==> src/rtl/ycr2_mem_wb_bridge.sv <==
// Core-side memory request to Wishbone classic bridge.
// Executes single or incrementing-burst requests as per-beat bus cycles.
module ycr2_mem_wb_bridge #(
    parameter int AW      = 32,
    parameter int DW      = 32,
    parameter int BLW     = 3,
    parameter int TIMEOUT = 255
) (
    input  logic            clk,
    input  logic            rst_n,
    input  logic            core_req,
    input  logic            core_cmd,
    input  logic [1:0]      core_width,
    input  logic [AW-1:0]   core_addr,
    input  logic [BLW-1:0]  core_bl,
    input  logic [DW-1:0]   core_wdata,
    output logic            core_req_ack,
    output logic [DW-1:0]   core_rdata,
    output logic [1:0]      core_resp,
    output logic            wbm_cyc_o,
    output logic            wbm_stb_o,
    output logic            wbm_we_o,
    output logic [AW-1:0]   wbm_adr_o,
    output logic [DW-1:0]   wbm_dat_o,
    output logic [DW/8-1:0] wbm_sel_o,
    input  logic [DW-1:0]   wbm_dat_i,
    input  logic            wbm_ack_i,
    input  logic            wbm_err_i
);

    localparam int SW = DW / 8;

    localparam logic [1:0] RSP_OK  = 2'b01;
    localparam logic [1:0] RSP_ER  = 2'b10;
    localparam logic [1:0] RSP_LOK = 2'b11;

    typedef enum logic [1:0] {
        IDLE,
        ACCESS,
        RESP
    } state_t;

    state_t         state_q, state_d;
    logic           cmd_q, cmd_d;
    logic [1:0]     width_q, width_d;
    logic [AW-1:0]  addr_q, addr_d;
    logic [BLW-1:0] beats_q, beats_d;
    logic [BLW-1:0] idx_q, idx_d;
    logic [15:0]    tmo_q, tmo_d;
    logic [1:0]     resp_q, resp_d;
    logic [DW-1:0]  rdata_q, rdata_d;

    logic           misaligned;
    logic           last_beat;
    logic           tmo_hit;
    logic [AW-1:0]  base_adr;
    logic [AW-1:0]  beat_adr;
    logic [SW-1:0]  sel0;

    assign misaligned = ((core_width == 2'd1) && core_addr[0]) ||
                        (core_width[1] && (core_addr[1:0] != 2'b00));
    assign last_beat  = (idx_q == beats_q - 1'b1);
    assign tmo_hit    = (tmo_q == 16'(TIMEOUT - 1));

    // Follow-on beats are word aligned regardless of the first byte offset.
    assign base_adr = (idx_q == '0) ? addr_q : {addr_q[AW-1:2], 2'b00};
    assign beat_adr = base_adr + AW'({idx_q, 2'b00});

    always_comb begin
        sel0 = '1;
        if (width_q == 2'd0)
            sel0 = SW'(1) << addr_q[1:0];
        else if (width_q == 2'd1)
            sel0 = addr_q[1] ? SW'(4'b1100) : SW'(4'b0011);
    end

    always_comb begin
        state_d      = state_q;
        cmd_d        = cmd_q;
        width_d      = width_q;
        addr_d       = addr_q;
        beats_d      = beats_q;
        idx_d        = idx_q;
        tmo_d        = tmo_q;
        resp_d       = resp_q;
        rdata_d      = rdata_q;
        core_req_ack = 1'b0;
        core_resp    = 2'b00;
        core_rdata   = '0;
        wbm_cyc_o    = 1'b0;
        wbm_stb_o    = 1'b0;
        wbm_we_o     = 1'b0;
        wbm_adr_o    = '0;
        wbm_sel_o    = '0;
        wbm_dat_o    = '0;
        unique case (state_q)
            IDLE: begin
                core_req_ack = core_req & rst_n;
                if (core_req) begin
                    cmd_d   = core_cmd;
                    width_d = core_width;
                    addr_d  = core_addr;
                    beats_d = (core_bl == '0) ? BLW'(1) : core_bl;
                    idx_d   = '0;
                    tmo_d   = '0;
                    if (misaligned) begin
                        resp_d  = RSP_ER;
                        rdata_d = '0;
                        state_d = RESP;
                    end else begin
                        state_d = ACCESS;
                    end
                end
            end
            ACCESS: begin
                wbm_cyc_o = 1'b1;
                wbm_stb_o = 1'b1;
                wbm_we_o  = cmd_q;
                wbm_adr_o = beat_adr;
                wbm_sel_o = (idx_q == '0) ? sel0 : '1;
                wbm_dat_o = core_wdata;
                tmo_d     = tmo_q + 16'd1;
                if (wbm_err_i) begin
                    resp_d  = RSP_ER;
                    rdata_d = '0;
                    state_d = RESP;
                end else if (wbm_ack_i) begin
                    resp_d  = last_beat ? RSP_LOK : RSP_OK;
                    rdata_d = cmd_q ? '0 : wbm_dat_i;
                    state_d = RESP;
                end else if (tmo_hit) begin
                    resp_d  = RSP_ER;
                    rdata_d = '0;
                    state_d = RESP;
                end
            end
            RESP: begin
                core_resp  = resp_q;
                core_rdata = rdata_q;
                wbm_cyc_o  = (resp_q == RSP_OK);
                if (resp_q == RSP_OK) begin
                    idx_d   = idx_q + 1'b1;
                    tmo_d   = '0;
                    state_d = ACCESS;
                end else begin
                    state_d = IDLE;
                end
            end
            default: state_d = IDLE;
        endcase
    end

    always_ff @(posedge clk) begin
        if (!rst_n) begin
            state_q <= IDLE;
            cmd_q   <= 1'b0;
            width_q <= 2'b00;
            addr_q  <= '0;
            beats_q <= '0;
            idx_q   <= '0;
            tmo_q   <= '0;
            resp_q  <= 2'b00;
            rdata_q <= '0;
        end else begin
            state_q <= state_d;
            cmd_q   <= cmd_d;
            width_q <= width_d;
            addr_q  <= addr_d;
            beats_q <= beats_d;
            idx_q   <= idx_d;
            tmo_q   <= tmo_d;
            resp_q  <= resp_d;
            rdata_q <= rdata_d;
        end
    end

endmodule

==> config.mk <==
export PLATFORM = asap7
export DESIGN_NAME = ycr2_mem_wb_bridge
export DESIGN_NICKNAME = d
export VERILOG_FILES = /design/src/rtl/ycr2_mem_wb_bridge.sv
export SDC_FILE = /design/constraint.sdc
export NUM_CORES = 1
export LEC_CHECK = 0
export BUFFER_PORTS_ARGS = -buffer_cell BUFx2_ASAP7_75t_R
export CAP_MARGIN = 20
export CORE_AREA = 1 1 15.4 15.6
export CORNER = TC
export CTS_CLUSTER_DIAMETER = 20
export DETAILED_ROUTE_END_ITERATION = 16
export DIE_AREA = 0 0 16.4 16.6
export PLACE_DENSITY = 0.68
export SETUP_SLACK_MARGIN = 15.0
export SYNTH_ARGS = -nofsm -noshare
export SYNTH_HDL_FRONTEND = slang
export SYNTH_SLANG_ARGS = --single-unit
==> constraint.sdc <==
# times in ps, capacitances in fF
create_clock -name clk -period 410 [get_ports clk]
set_clock_uncertainty 5 [all_clocks]
set_input_delay 123 -clock clk [delete_from_list [all_inputs] [get_ports clk]]
set_output_delay 123 -clock clk [all_outputs]
set_load 5 [all_outputs]
# After elaboration in Yosys (flattened, before gate mapping)
# Cells that the tools add are included.
# W data, S select, Z words.
[word_totals]
reg_bits = 93
in_bits = 107
[classes]
n_addsub = 4
eq_ne = 11
n_shift = 1
n_mux = 41
bitwise = 1
reduce_logical = 16
[op_table]
columns = ["operator", "count"]
rows = [
  ["$mux W32", 9],
  ["$pmux W32 S2", 1],
  ["$pmux W16 S3", 1],
  ["$add A32 B5 Y32", 1],
  ["$mux W16", 2],
  ["$mux W2", 12],
  ["$mux W4", 5],
  ["$add A16 B1 Y16 const B", 1],
  ["$eq A16 B8 Y1 const B", 1],
  ["$mux W3", 3],
  ["$eq A2 B1 Y1 const B", 4],
  ["$logic_not A3 Y1", 2],
  ["$ne A2 B2 Y1 const B", 3],
  ["$pmux W2 S3", 1],
  ["$pmux W3 S2", 1],
  ["$reduce_and A3 Y1", 2],
  ["$reduce_bool A2 Y1", 3],
  ["$logic_not A2 Y1", 2],
  ["$mux W1", 4],
  ["$ne A4 B4 Y1 const B", 1],
  ["$pmux W2 S2", 1],
  ["$reduce_and A2 Y1", 2],
  ["$reduce_and A4 Y1", 1],
  ["$shl A1 B2 Y4 const A", 1],
  ["9 further kinds", 10],
]

# Depth between registers and ports, before layout
# Gate-level depths: netlist (run 1).
[depth]
depth_word = 6
depth_mapped = 7

# Worst setup path before layout (run 1)
# Ideal clock, no wire load.
[synth_timing]
kind = "reg-to-output"
from = "reg idx_q[1]"
to = "out wbm_adr_o[21]"
arrival_time_ps = 285.8
required_ps = 282.0
setup_slack_ps = -3.8
stages_incl_launch_ff = 8
cell_sequence = "DFFHQNx1 > BUFx6f > OA22x2 > AO221x1 > BUFx6f > OR3x1 > OAI21x1 > AND3x1"
[synth_via]
elab_chain_cells = 4
[synth_rtl]
columns = ["item", "line_no", "rtl"]
rows = [
  ["from (decl)", "48", "logic [BLW-1:0] idx_q, idx_d;"],
  ["from (signal assigned)", "170", "idx_q <= idx_d;"],
  ["$logic_not A3 Y1", "66", "assign base_adr = (idx_q == '0) ? addr_q : {addr_q[AW-1:2], 2'b00};"],
  ["$mux W2", "66", ""],
  ["$add A32 B5 Y32 *", "67", "assign beat_adr = base_adr + AW'({idx_q, 2'b00});"],
  ["$mux W32 *", "96", "unique case (state_q)"],
  ["to (decl)", "23", "output logic [AW-1:0] wbm_adr_o,"],
]
# Every way passes the cells marked *; elsewhere a longest branch is shown, timed or not.

# Final worst setup path (run 1)
[layout_timing]
from = "reg idx_q[1]"
to = "out wbm_adr_o[14]"
# Same word-level chain as after synthesis.

==> results of run 1 <==
==> power breakdown <==
| part | internal (uW) | switching (uW) |
|---|---|---|
| combinational | 87.6 | 101 |
| sequential | 287 | 10.3 |
| clock | 84.9 | 95.7 |
| total | 460 | 207 |
==> kinds of logic after synthesis <==
family,Yosys count
buffers and inverters,119
adder cells (fa/ha/maj),2
XOR/XNOR,10
AO/OA/AOI/OAI,176
flip-flops,93
AND/OR/NAND/NOR,269
==> placed cells by master (no fill, tap or decap), types with 14 or more instances in the layout <==
cell type | Yosys | routed
BUFx3_ASAP7_75t_R | 5 | 69
BUFx2_ASAP7_75t_R | 50 | 177
OA21x2_ASAP7_75t_R | 76 | 76
OR2x2_ASAP7_75t_R | 22 | 21
OAI21x1_ASAP7_75t_R | 20 | 20
AND3x1_ASAP7_75t_R | 124 | 119
DFFHQNx1_ASAP7_75t_R | 93 | 93
NAND2x1_ASAP7_75t_R | 45 | 44
OR3x1_ASAP7_75t_R | 23 | 21
OA211x2_ASAP7_75t_R | 47 | 47
AOI21x1_ASAP7_75t_R | 14 | 14
INVx1_ASAP7_75t_R | 57 | 57
OR4x1_ASAP7_75t_R | 17 | 17
BUFx6f_ASAP7_75t_R | 3 | 35
==> cell type report <==
cell class / count / area share [%]
flip-flops and latches: 93 / 25.08
well taps: 106 / 2.859
clock inverters: 3 / 0.2562
inverters: 59 / 2.414
repair buffers: 287 / 23.31
multi-input cells: 457 / 44.46
clock buffers: 13 / 1.618
==> worst reg2reg max path, stage by stage (launching register included) <==
cell,delay (ps)
DFFHQNx1_ASAP7_75t_R,61
BUFx3_ASAP7_75t_R,30
BUFx4f_ASAP7_75t_R,33
AND2x2_ASAP7_75t_R,29
AO21x1_ASAP7_75t_R,31
NAND3x1_ASAP7_75t_R,72
OR5x1_ASAP7_75t_R,47
AND3x1_ASAP7_75t_R,24
==> metal layers <==
metal  GRT usage (%)  up-vias
M7                 0        -
M3             16.08      488
M5             2.757        2
M2             21.52     3680
M4             4.613      123
M6                 0        0
M1                 -     2818
==> state kept, by name, indices dropped and copies added, names as in the netlist <==
signal,count
tmo_q,16
cmd_q,1
beats_q,3
rdata_q,32
width_q,2
state_q,2
addr_q,32
idx_q,3
resp_q,2
==> stage by stage <==
step                instances  hold WS (ps)  setup slack, ps
finish                   1018         64.17           -75.04
global route             1018         67.77           -87.00
detailed placement        981         65.04           -20.44
floorplan                 669         57.44            4.554
global placement          981         63.52           -15.78
CTS                      1008         63.95           -82.76
==> path summary, 6_finish.rpt <==
kind / start / cells after the start / to
setup / recovery: idx_q[1] / 8 / wbm_adr_o[14]
hold / removal: tmo_q[0] / 1 / tmo_q[0]
setup reg to reg: state_q[0] / 7 / tmo_q[11]
hold reg to reg: tmo_q[0] / 1 / tmo_q[0]
==> repair_timing <==
action | CTS | global route
pin swaps | 23 | 24
cloned | 0 | 2
setup buffers | 14 | 9
resized for setup | 89 | 21
setup endpoints to repair | 70 | 88
==> flow_metrics.env, run 1 <==
export IMPL_outcome="complete, but fails checks"
export IMPL_violations="negative setup slack"
export IMPL_coreArea_um2=205.5
export IMPL_grt_max_degree=77
export IMPL_crit_family="compound AO/OA/AOI/OAI gates"
export IMPL_synth_flop_cell="DFFHQNx1_ASAP7_75t_R"
export IMPL_postSynthAreaPerCell_um2=0.1210
export IMPL_final_util_pct=52.60
export IMPL_rsz0062_at_grt="true"
export IMPL_power_density_nw_per_um2=6168
export IMPL_cts_tree="done"
export IMPL_clockRootBuffer="BUFx4_ASAP7_75t_R"
export IMPL_m2Wirelength_um=810
export IMPL_total_negative_setup_slack_ps=-1718
export IMPL_synth_top_cells_by_count="124 x AND3x1_ASAP7_75t_R, 93 x DFFHQNx1_ASAP7_75t_R, 76 x OA21x2_ASAP7_75t_R"
export IMPL_end_kind="output port"
export IMPL_area_of_the_die_um2=272.2
export IMPL_grt_pass1_wl_um=3234
export IMPL_timing_critical_path_slowest_cell_delay_ps=67
export IMPL_place_area_um2=101.0
export IMPL_htreeDepth=3
export IMPL_synth_fp_nets=777
export IMPL_post_synthesis_sequential_area_ratio_pct=33.50
export IMPL_clkTransAtPathRegs_ps=29
export IMPL_detail_route_wl_per_cell_um=2.100
export IMPL_wl_m4_um=299
export IMPL_post_cts_hold_buffer_count=0
export IMPL_firstDrtPassIters=4
export IMPL_achievable_frequency_mhz=2062
export IMPL_timing_critical_path_from_type="register"
export IMPL_cellLeakagePower_uw=0.1179
export IMPL_layout_min_cycle_time_ps=485.0
export IMPL_fin_ws_ps=-75.04
export IMPL_synth_cell_area_um2=80.96
export IMPL_globalRouteTotalUtil_pct=9.106
export IMPL_compound_gate_portion_of_the_synthesized_area_pct=24.85
export IMPL_postSynthCellCount=669
export IMPL_min_period_over_period_pct=118.3
export IMPL_routabilityCongestion=0.5471
export IMPL_io_buffers=212
export IMPL_tightestPinTransition_ps=180.7
export IMPL_core_rowCount=53
export IMPL_synth_largest_area_cell="DFFHQNx1_ASAP7_75t_R"
export IMPL_clock_sinks=93
export IMPL_async_flop_share_pct=0
export IMPL_worstPathArrival_ps=357
export IMPL_post_dp_hpwl_um=1523
export IMPL_cts_buffers_inserted=9
export IMPL_total_power_uw=666.9
export IMPL_start_util_pct=39.39
export IMPL_finalMaxSlewViolations=0
export IMPL_drt_antenna_violating_nets=0
export IMPL_clock_latency_ps=67
export IMPL_synth_cell_types=36
export IMPL_worst_hold_path_type="reg -> reg"
export IMPL_stdcell_area_um2=108.1
export IMPL_cp_data_required_time_ps=282
export IMPL_yosys_area_share_xor_xnor_pct=1.981
export IMPL_critical_path_slowest_cell="DFFHQNx1_ASAP7_75t_R"
export IMPL_first_global_vias=6329
export IMPL_synth_seq_cells=93
export IMPL_synth_adder_area_share_pct=0.4142
export IMPL_vias=7111
export IMPL_final_nets=1015
export IMPL_die_width_um=16.40
export IMPL_fillers=1104
export IMPL_power_ir_vdd_worst_mv=2.719
export IMPL_worst_path_most_repeated_cell="BUFx6f_ASAP7_75t_R"
export IMPL_drc=0
export IMPL_dr_wl_m3_um=930
export IMPL_post_route_cells_drive_above_1_share_pct=54.28
export IMPL_n_antenna_cell=0
export IMPL_area_delta_synth_final_pct=33.55
export IMPL_cp_max_fo=6
export IMPL_critPathBufInv=3
export IMPL_crit_path_cell_trace="OA22x2 -> AO221x2 -> BUFx6f -> BUFx12f -> OR3x1 -> OAI21x1 -> AND3x4 -> BUFx6f"
export IMPL_max_slew_margin_rel_pct=43.54
export IMPL_route_detailed_vias_per_inst=6.985
export IMPL_synthMostInstantiatedCell="AND3x1_ASAP7_75t_R"
export IMPL_die_y_extent_um=16.60
export IMPL_grt_ovfl_total=0
export IMPL_seqCellArea_um2=27.12
export IMPL_drt_total_wl_um=2138
export IMPL_clock_buffer_depth=2
export IMPL_multiInputGateArea_um2=48.07
export IMPL_synth_area_top_cells="DFFHQNx1_ASAP7_75t_R 33%, AND3x1_ASAP7_75t_R 13%, OA21x2_ASAP7_75t_R 9.6%, OA211x2_ASAP7_75t_R 6.8%, NAND2x1_ASAP7_75t_R 4.9%"
export IMPL_setup_viol=28
export IMPL_critical_path_class="reg -> out"
export IMPL_synthesis_yosys_warnings=1
export IMPL_io_pins=213
export IMPL_netlist_area_leader_share_pct=33.50
export IMPL_timing_final_hold_violations=0
export IMPL_max_cap_viol_count=0
export IMPL_yosys_area_share_simple_pct=29.98
export IMPL_drt_initial_drc_count=164
export IMPL_main_combinational_cell_family_by_area_after_synthesis="simple AND/OR/NAND/NOR gates"
export IMPL_r2r_setup_slack_ps=65
(Power assumes the default switching activity.)
==> run 2, diff against run 1 <==
==> constraint.sdc (replaced) <==
# times in ps, capacitances in fF
create_clock -name clk -period 615 [get_ports clk]
set_clock_uncertainty 5 [all_clocks]
set_input_delay 184.5 -clock clk [delete_from_list [all_inputs] [get_ports clk]]
set_output_delay 184.5 -clock clk [all_outputs]
set_load 5 [all_outputs]
==> flow_metrics.env, run 2 (same netlist as run 1, synthesis figures left out) <==
export IMPL_drt_total_wl_um=1989
export IMPL_clockRootBuffer="BUFx4_ASAP7_75t_R"
export IMPL_achievable_frequency_mhz=1707
export IMPL_die_y_extent_um=16.60
export IMPL_drc=0
export IMPL_core_rowCount=53
export IMPL_cellLeakagePower_uw=0.09441
export IMPL_tightestPinTransition_ps=236.6
export IMPL_detail_route_wl_per_cell_um=2.081
export IMPL_start_util_pct=39.39
export IMPL_timing_final_hold_violations=0
export IMPL_crit_path_cell_trace="BUFx3 -> OA22x2 -> AO221x2 -> OR2x2 -> OR4x1 -> AND3x2 -> BUFx2"
export IMPL_route_detailed_vias_per_inst=7.039
export IMPL_fin_hold_ws_ps=63.02
export IMPL_worstPathArrival_ps=396
export IMPL_globalRouteTotalUtil_pct=8.696
export IMPL_clkTransAtPathRegs_ps=29
export IMPL_critical_path_slowest_cell="DFFHQNx1_ASAP7_75t_R"
export IMPL_max_slew_margin_rel_pct=26.07
export IMPL_timing_critical_path_slowest_cell_delay_ps=70
export IMPL_biggest_registers_after_layout="addr_q (32), rdata_q (32), tmo_q (16)"
export IMPL_wl_m4_um=272
export IMPL_seqPwrFrac_pct=50.0
export IMPL_dp_worst_setup_slack_ps=74.82
export IMPL_min_period_over_period_pct=95.24
export IMPL_outcome="finished clean"
export IMPL_post_cts_hold_buffer_count=0
export IMPL_drt_initial_drc_count=106
export IMPL_grt_pass1_wl_um=3131
export IMPL_cp_max_fo=14
export IMPL_critPathBufInv=2
export IMPL_p_switching_uw=133.4
export IMPL_power_density_nw_per_um2=4171
export IMPL_firstDrtPassIters=4
export IMPL_n_antenna_cell=0
export IMPL_clock_sinks=93
export IMPL_first_global_vias=6203
export IMPL_coreArea_um2=205.5
export IMPL_gate_power_share_pct=24.8
export IMPL_end_kind="output port"
export IMPL_clock_latency_ps=66
export IMPL_total_power_uw=406.7
export IMPL_io_buffers=212
export IMPL_setup_viol=0
export IMPL_power_switching_share_pct=32.80
export IMPL_finalMaxSlewViolations=0
export IMPL_htreeDepth=3
export IMPL_cts_buffers_inserted=9
export IMPL_mostFrequentLayoutCells="213 x BUFx2_ASAP7_75t_R, 124 x AND3x1_ASAP7_75t_R, 93 x DFFHQNx1_ASAP7_75t_R"
export IMPL_post_dp_hpwl_um=1455
export IMPL_post_route_cells_drive_above_1_share_pct=49.53
export IMPL_area_of_the_die_um2=272.2
export IMPL_final_nets=953
export IMPL_drt_antenna_violating_nets=0
export IMPL_cp_data_required_time_ps=426
export IMPL_grt_ovfl_total=0
export IMPL_grt_max_degree=78
export IMPL_intPower_uw=273.2
export IMPL_critical_path_class="reg -> out"
export IMPL_m2Wirelength_um=759
export IMPL_cts_tree="done"
export IMPL_io_pins=213
export IMPL_worst_hold_path_type="reg -> reg"
export IMPL_rsz0062_at_grt="false"
export IMPL_total_negative_setup_slack_ps=0
export IMPL_vias=6729
export IMPL_power_ir_vdd_worst_mv=1.455
export IMPL_final_util_pct=47.44
export IMPL_area_delta_synth_final_pct=20.44
export IMPL_crit_family="simple AND/OR/NAND/NOR gates"
export IMPL_mostFrequentLayoutCell="BUFx2_ASAP7_75t_R"
export IMPL_max_cap_viol_count=0
export IMPL_layout_min_cycle_time_ps=585.7
export IMPL_clock_buffer_depth=2
export IMPL_routabilityCongestion=0.5408
export IMPL_timing_critical_path_from_type="register"
export IMPL_fin_ws_ps=29.27
export IMPL_die_width_um=16.40
export IMPL_dr_wl_m3_um=858
export IMPL_power_frac_clock_pct=25.2
run 2: cell types whose count changed in the layout (fill, tap and decap cells not counted), moves of 2 or more:
cell                 delta
AND3x2_ASAP7_75t_R      +4
OR3x1_ASAP7_75t_R       +2
BUFx3_ASAP7_75t_R      -57
AND5x2_ASAP7_75t_R      -2
BUFx2_ASAP7_75t_R      +36
AND5x1_ASAP7_75t_R      +2
AND3x1_ASAP7_75t_R      +5
BUFx6f_ASAP7_75t_R     -34
BUFx12f_ASAP7_75t_R     -3
AND3x4_ASAP7_75t_R      -9
OR3x2_ASAP7_75t_R       -2
run 2: final timing paths:
check,start,end,slack [ps],depth (start not counted)
min,tmo_q[0],tmo_q[0],63,1
max,idx_q[1],wbm_adr_o[27],29,7
min reg2reg,tmo_q[0],tmo_q[0],63,1
max reg2reg,state_q[0],rdata_q[5],210,7
run 2: what timing repair did:
item | CTS | global route
gates cloned | 0 | 0
resized for setup | 2 | 0
setup buffers | 0 | 1
setup endpoints to repair | 7 | 1
run 2: power by group through the flow:
| stage | Clock, uW | Combinational, uW | Sequential (uW) |
|---|---|---|---|
| 6_report | 103 | 101 | 203 |
| 5_1_grt | 109 | 106 | 204 |
| 4_1_cts | 104 | 101 | 203 |
| 3_5_place_dp | 0 | 101 | 211 |
| 3_3_place_gp | 0 | 101 | 211 |
| 2_1_floorplan | 0 | 79.5 | 209 |
run 2: through the flow:
stage	area, um2	cells
3_3_place_gp	95.72	939
2_1_floorplan	80.96	669
5_1_grt	97.51	956
3_5_place_dp	95.72	939
4_1_cts	97.42	955
6_report	97.51	956
run 2: metal layers:
layer	share of wire, %	up-vias	GRT usage (%)
M5	5.0	0	2.802
M3	43	418	15.48
M4	14	118	4.117
M7	0	-	0
M2	38	3499	20.51
M1	-	2694	-
M6	0	0	0
run 2: final cells by class:
cell class	instances	area [um2]
inverter	59	2.610
clock buffer	12	1.225
timing repair buffer	225	16.65
tap	106	3.091
multi-input combinational	457	46.44
sequential	93	27.12
fill	1114	108.0
clock inverter	4	0.3791
==> run 3, diff against run 2 <==
==> constraint.sdc (replaced) <==
# times in ps, capacitances in fF
create_clock -name clk -period 650 [get_ports clk]
set_clock_uncertainty 5 [all_clocks]
set_input_delay 195 -clock clk [delete_from_list [all_inputs] [get_ports clk]]
set_output_delay 195 -clock clk [all_outputs]
set_load 5 [all_outputs]
==> flow_metrics.env, run 3 (same netlist as run 1, synthesis figures left out) <==
export IMPL_outcome="finished clean"
export IMPL_coreArea_um2=205.5
export IMPL_area_of_the_die_um2=272.2
export IMPL_cellLeakagePower_uw=0.09547
export IMPL_post_dp_hpwl_um=1440
export IMPL_routabilityCongestion=0.5463
export IMPL_globalRouteTotalUtil_pct=8.602
export IMPL_drt_total_wl_um=1972
export IMPL_max_slew_margin_rel_pct=22.79
export IMPL_finalMaxSlewViolations=0
export IMPL_setup_viol=0
export IMPL_detail_route_wl_per_cell_um=2.065
export IMPL_worstPathArrival_ps=417
export IMPL_clkTransAtPathRegs_ps=30
export IMPL_critical_path_slowest_cell="AO221x1_ASAP7_75t_R"
export IMPL_critical_path_class="reg -> out"
export IMPL_power_ir_vdd_worst_mv=1.892
export IMPL_achievable_frequency_mhz=1619
export IMPL_io_pins=213
export IMPL_biggest_registers_after_layout="addr_q (32), rdata_q (32), tmo_q (16)"
export IMPL_area_delta_synth_final_pct=21.70
export IMPL_cp_data_required_time_ps=450
export IMPL_intPower_uw=283.7
export IMPL_timing_critical_path_from_type="register"
export IMPL_timing_critical_path_slowest_cell_delay_ps=65
export IMPL_drc=0
export IMPL_power_frac_clock_pct=30.7
export IMPL_grt_max_degree=78
export IMPL_drt_antenna_violating_nets=0
export IMPL_mostFrequentLayoutCell="BUFx2_ASAP7_75t_R"
export IMPL_timing_final_hold_violations=0
export IMPL_cts_tree="done"
export IMPL_drt_initial_drc_count=97
export IMPL_seqPwrFrac_pct=46.3
export IMPL_rsz0062_at_grt="false"
export IMPL_total_power_uw=415.0
export IMPL_clock_buffer_depth=2
export IMPL_grt_pass1_wl_um=3073
export IMPL_post_route_cells_drive_above_1_share_pct=49.35
export IMPL_vias=6777
export IMPL_cts_buffers_inserted=9
export IMPL_die_width_um=16.40
export IMPL_m2Wirelength_um=756
export IMPL_post_cts_hold_buffer_count=0
export IMPL_mostFrequentLayoutCells="212 x BUFx2_ASAP7_75t_R, 124 x AND3x1_ASAP7_75t_R, 93 x DFFHQNx1_ASAP7_75t_R"
export IMPL_clock_sinks=93
export IMPL_max_cap_viol_count=0
export IMPL_layout_min_cycle_time_ps=617.5
export IMPL_min_period_over_period_pct=95.00
export IMPL_htreeDepth=3
export IMPL_total_negative_setup_slack_ps=0
export IMPL_seqCellArea_um2=27.12
export IMPL_fin_hold_ws_ps=62.51
export IMPL_firstDrtPassIters=3
export IMPL_worst_hold_path_type="reg -> reg"
export IMPL_fillers=1102
export IMPL_die_y_extent_um=16.60
export IMPL_gate_power_share_pct=23.0
export IMPL_tightestPinTransition_ps=247.1
export IMPL_multiInputGateArea_um2=46.34
export IMPL_crit_path_cell_trace="BUFx3 -> OA22x2 -> AO221x1 -> OR2x2 -> NOR3x1 -> OA21x2 -> BUFx2"
export IMPL_start_util_pct=39.39
export IMPL_clockRootBuffer="BUFx4_ASAP7_75t_R"
export IMPL_io_buffers=212
export IMPL_post_route_insts_no_fill=955
export IMPL_power_switching_share_pct=31.61
export IMPL_end_kind="output port"
export IMPL_cts_resized=0
export IMPL_placedCellCount=939
export IMPL_grt_ovfl_total=0
export IMPL_post_cts_setup_buffers=0
export IMPL_dr_wl_m3_um=846
export IMPL_p_switching_uw=131.2
export IMPL_n_antenna_cell=0
export IMPL_route_detailed_vias_per_inst=7.096
export IMPL_core_rowCount=53
export IMPL_final_nets=952
export IMPL_final_util_pct=47.94
export IMPL_wl_m4_um=271
export IMPL_cp_max_fo=14
export IMPL_clock_latency_ps=68
export IMPL_first_global_vias=6085
export IMPL_power_density_nw_per_um2=4212
[run 3: final cells by class]
cell class / count / share of cell area, %
tap: 106 / 3.137
multi-input combinational: 457 / 47.03
clock inverter: 5 / 0.9766
timing repair buffer: 224 / 16.87
clock buffer: 11 / 1.820
inverter: 59 / 2.649
sequential: 93 / 27.52
[run 3: through the flow]
stage | instance area (um2) | setup slack, ps
floorplan | 80.96 | 164.2
global placement | 95.57 | 112.4
detailed placement | 95.78 | 110.0
CTS | 98.53 | 31.27
global route | 98.53 | 15.85
finish | 98.53 | 32.51
[run 3: path summary, 6_finish.rpt]
path,start,endpoint,slack (ps),cells after the start
hold / removal,tmo_q[0],tmo_q[0],63,1
setup reg to reg,state_q[0],rdata_q[5],222,7
setup / recovery,idx_q[1],wbm_adr_o[26],33,7
hold reg to reg,tmo_q[0],tmo_q[0],63,1
[run 3: per-layer routing]
metal | global-route usage [%] | share of wire (%)
M2 | 20.82 | 38
M3 | 14.85 | 43
M4 | 4.000 | 14
M5 | 2.875 | 4.9
M6 | 0 | 0
M7 | 0 | 0
[run 3: power groups by stage]
stage	clock network [uW]	registers, uW	logic (uW)
2_1_floorplan	0	198	75.3
3_3_place_gp	0	200	95.8
3_5_place_dp	0	200	95.8
4_1_cts	129	192	96.1
5_1_grt	133	193	100
6_report	127	192	95.5
[run 3: critical path, delay by kind of cell, from the launching register on]
kind                   cells  cell delay [ps]
AOI/OAI and AO/OA          3              123
and+or+nand+nor            2               95
DFF                        1               64
buffers and inverters      2               62
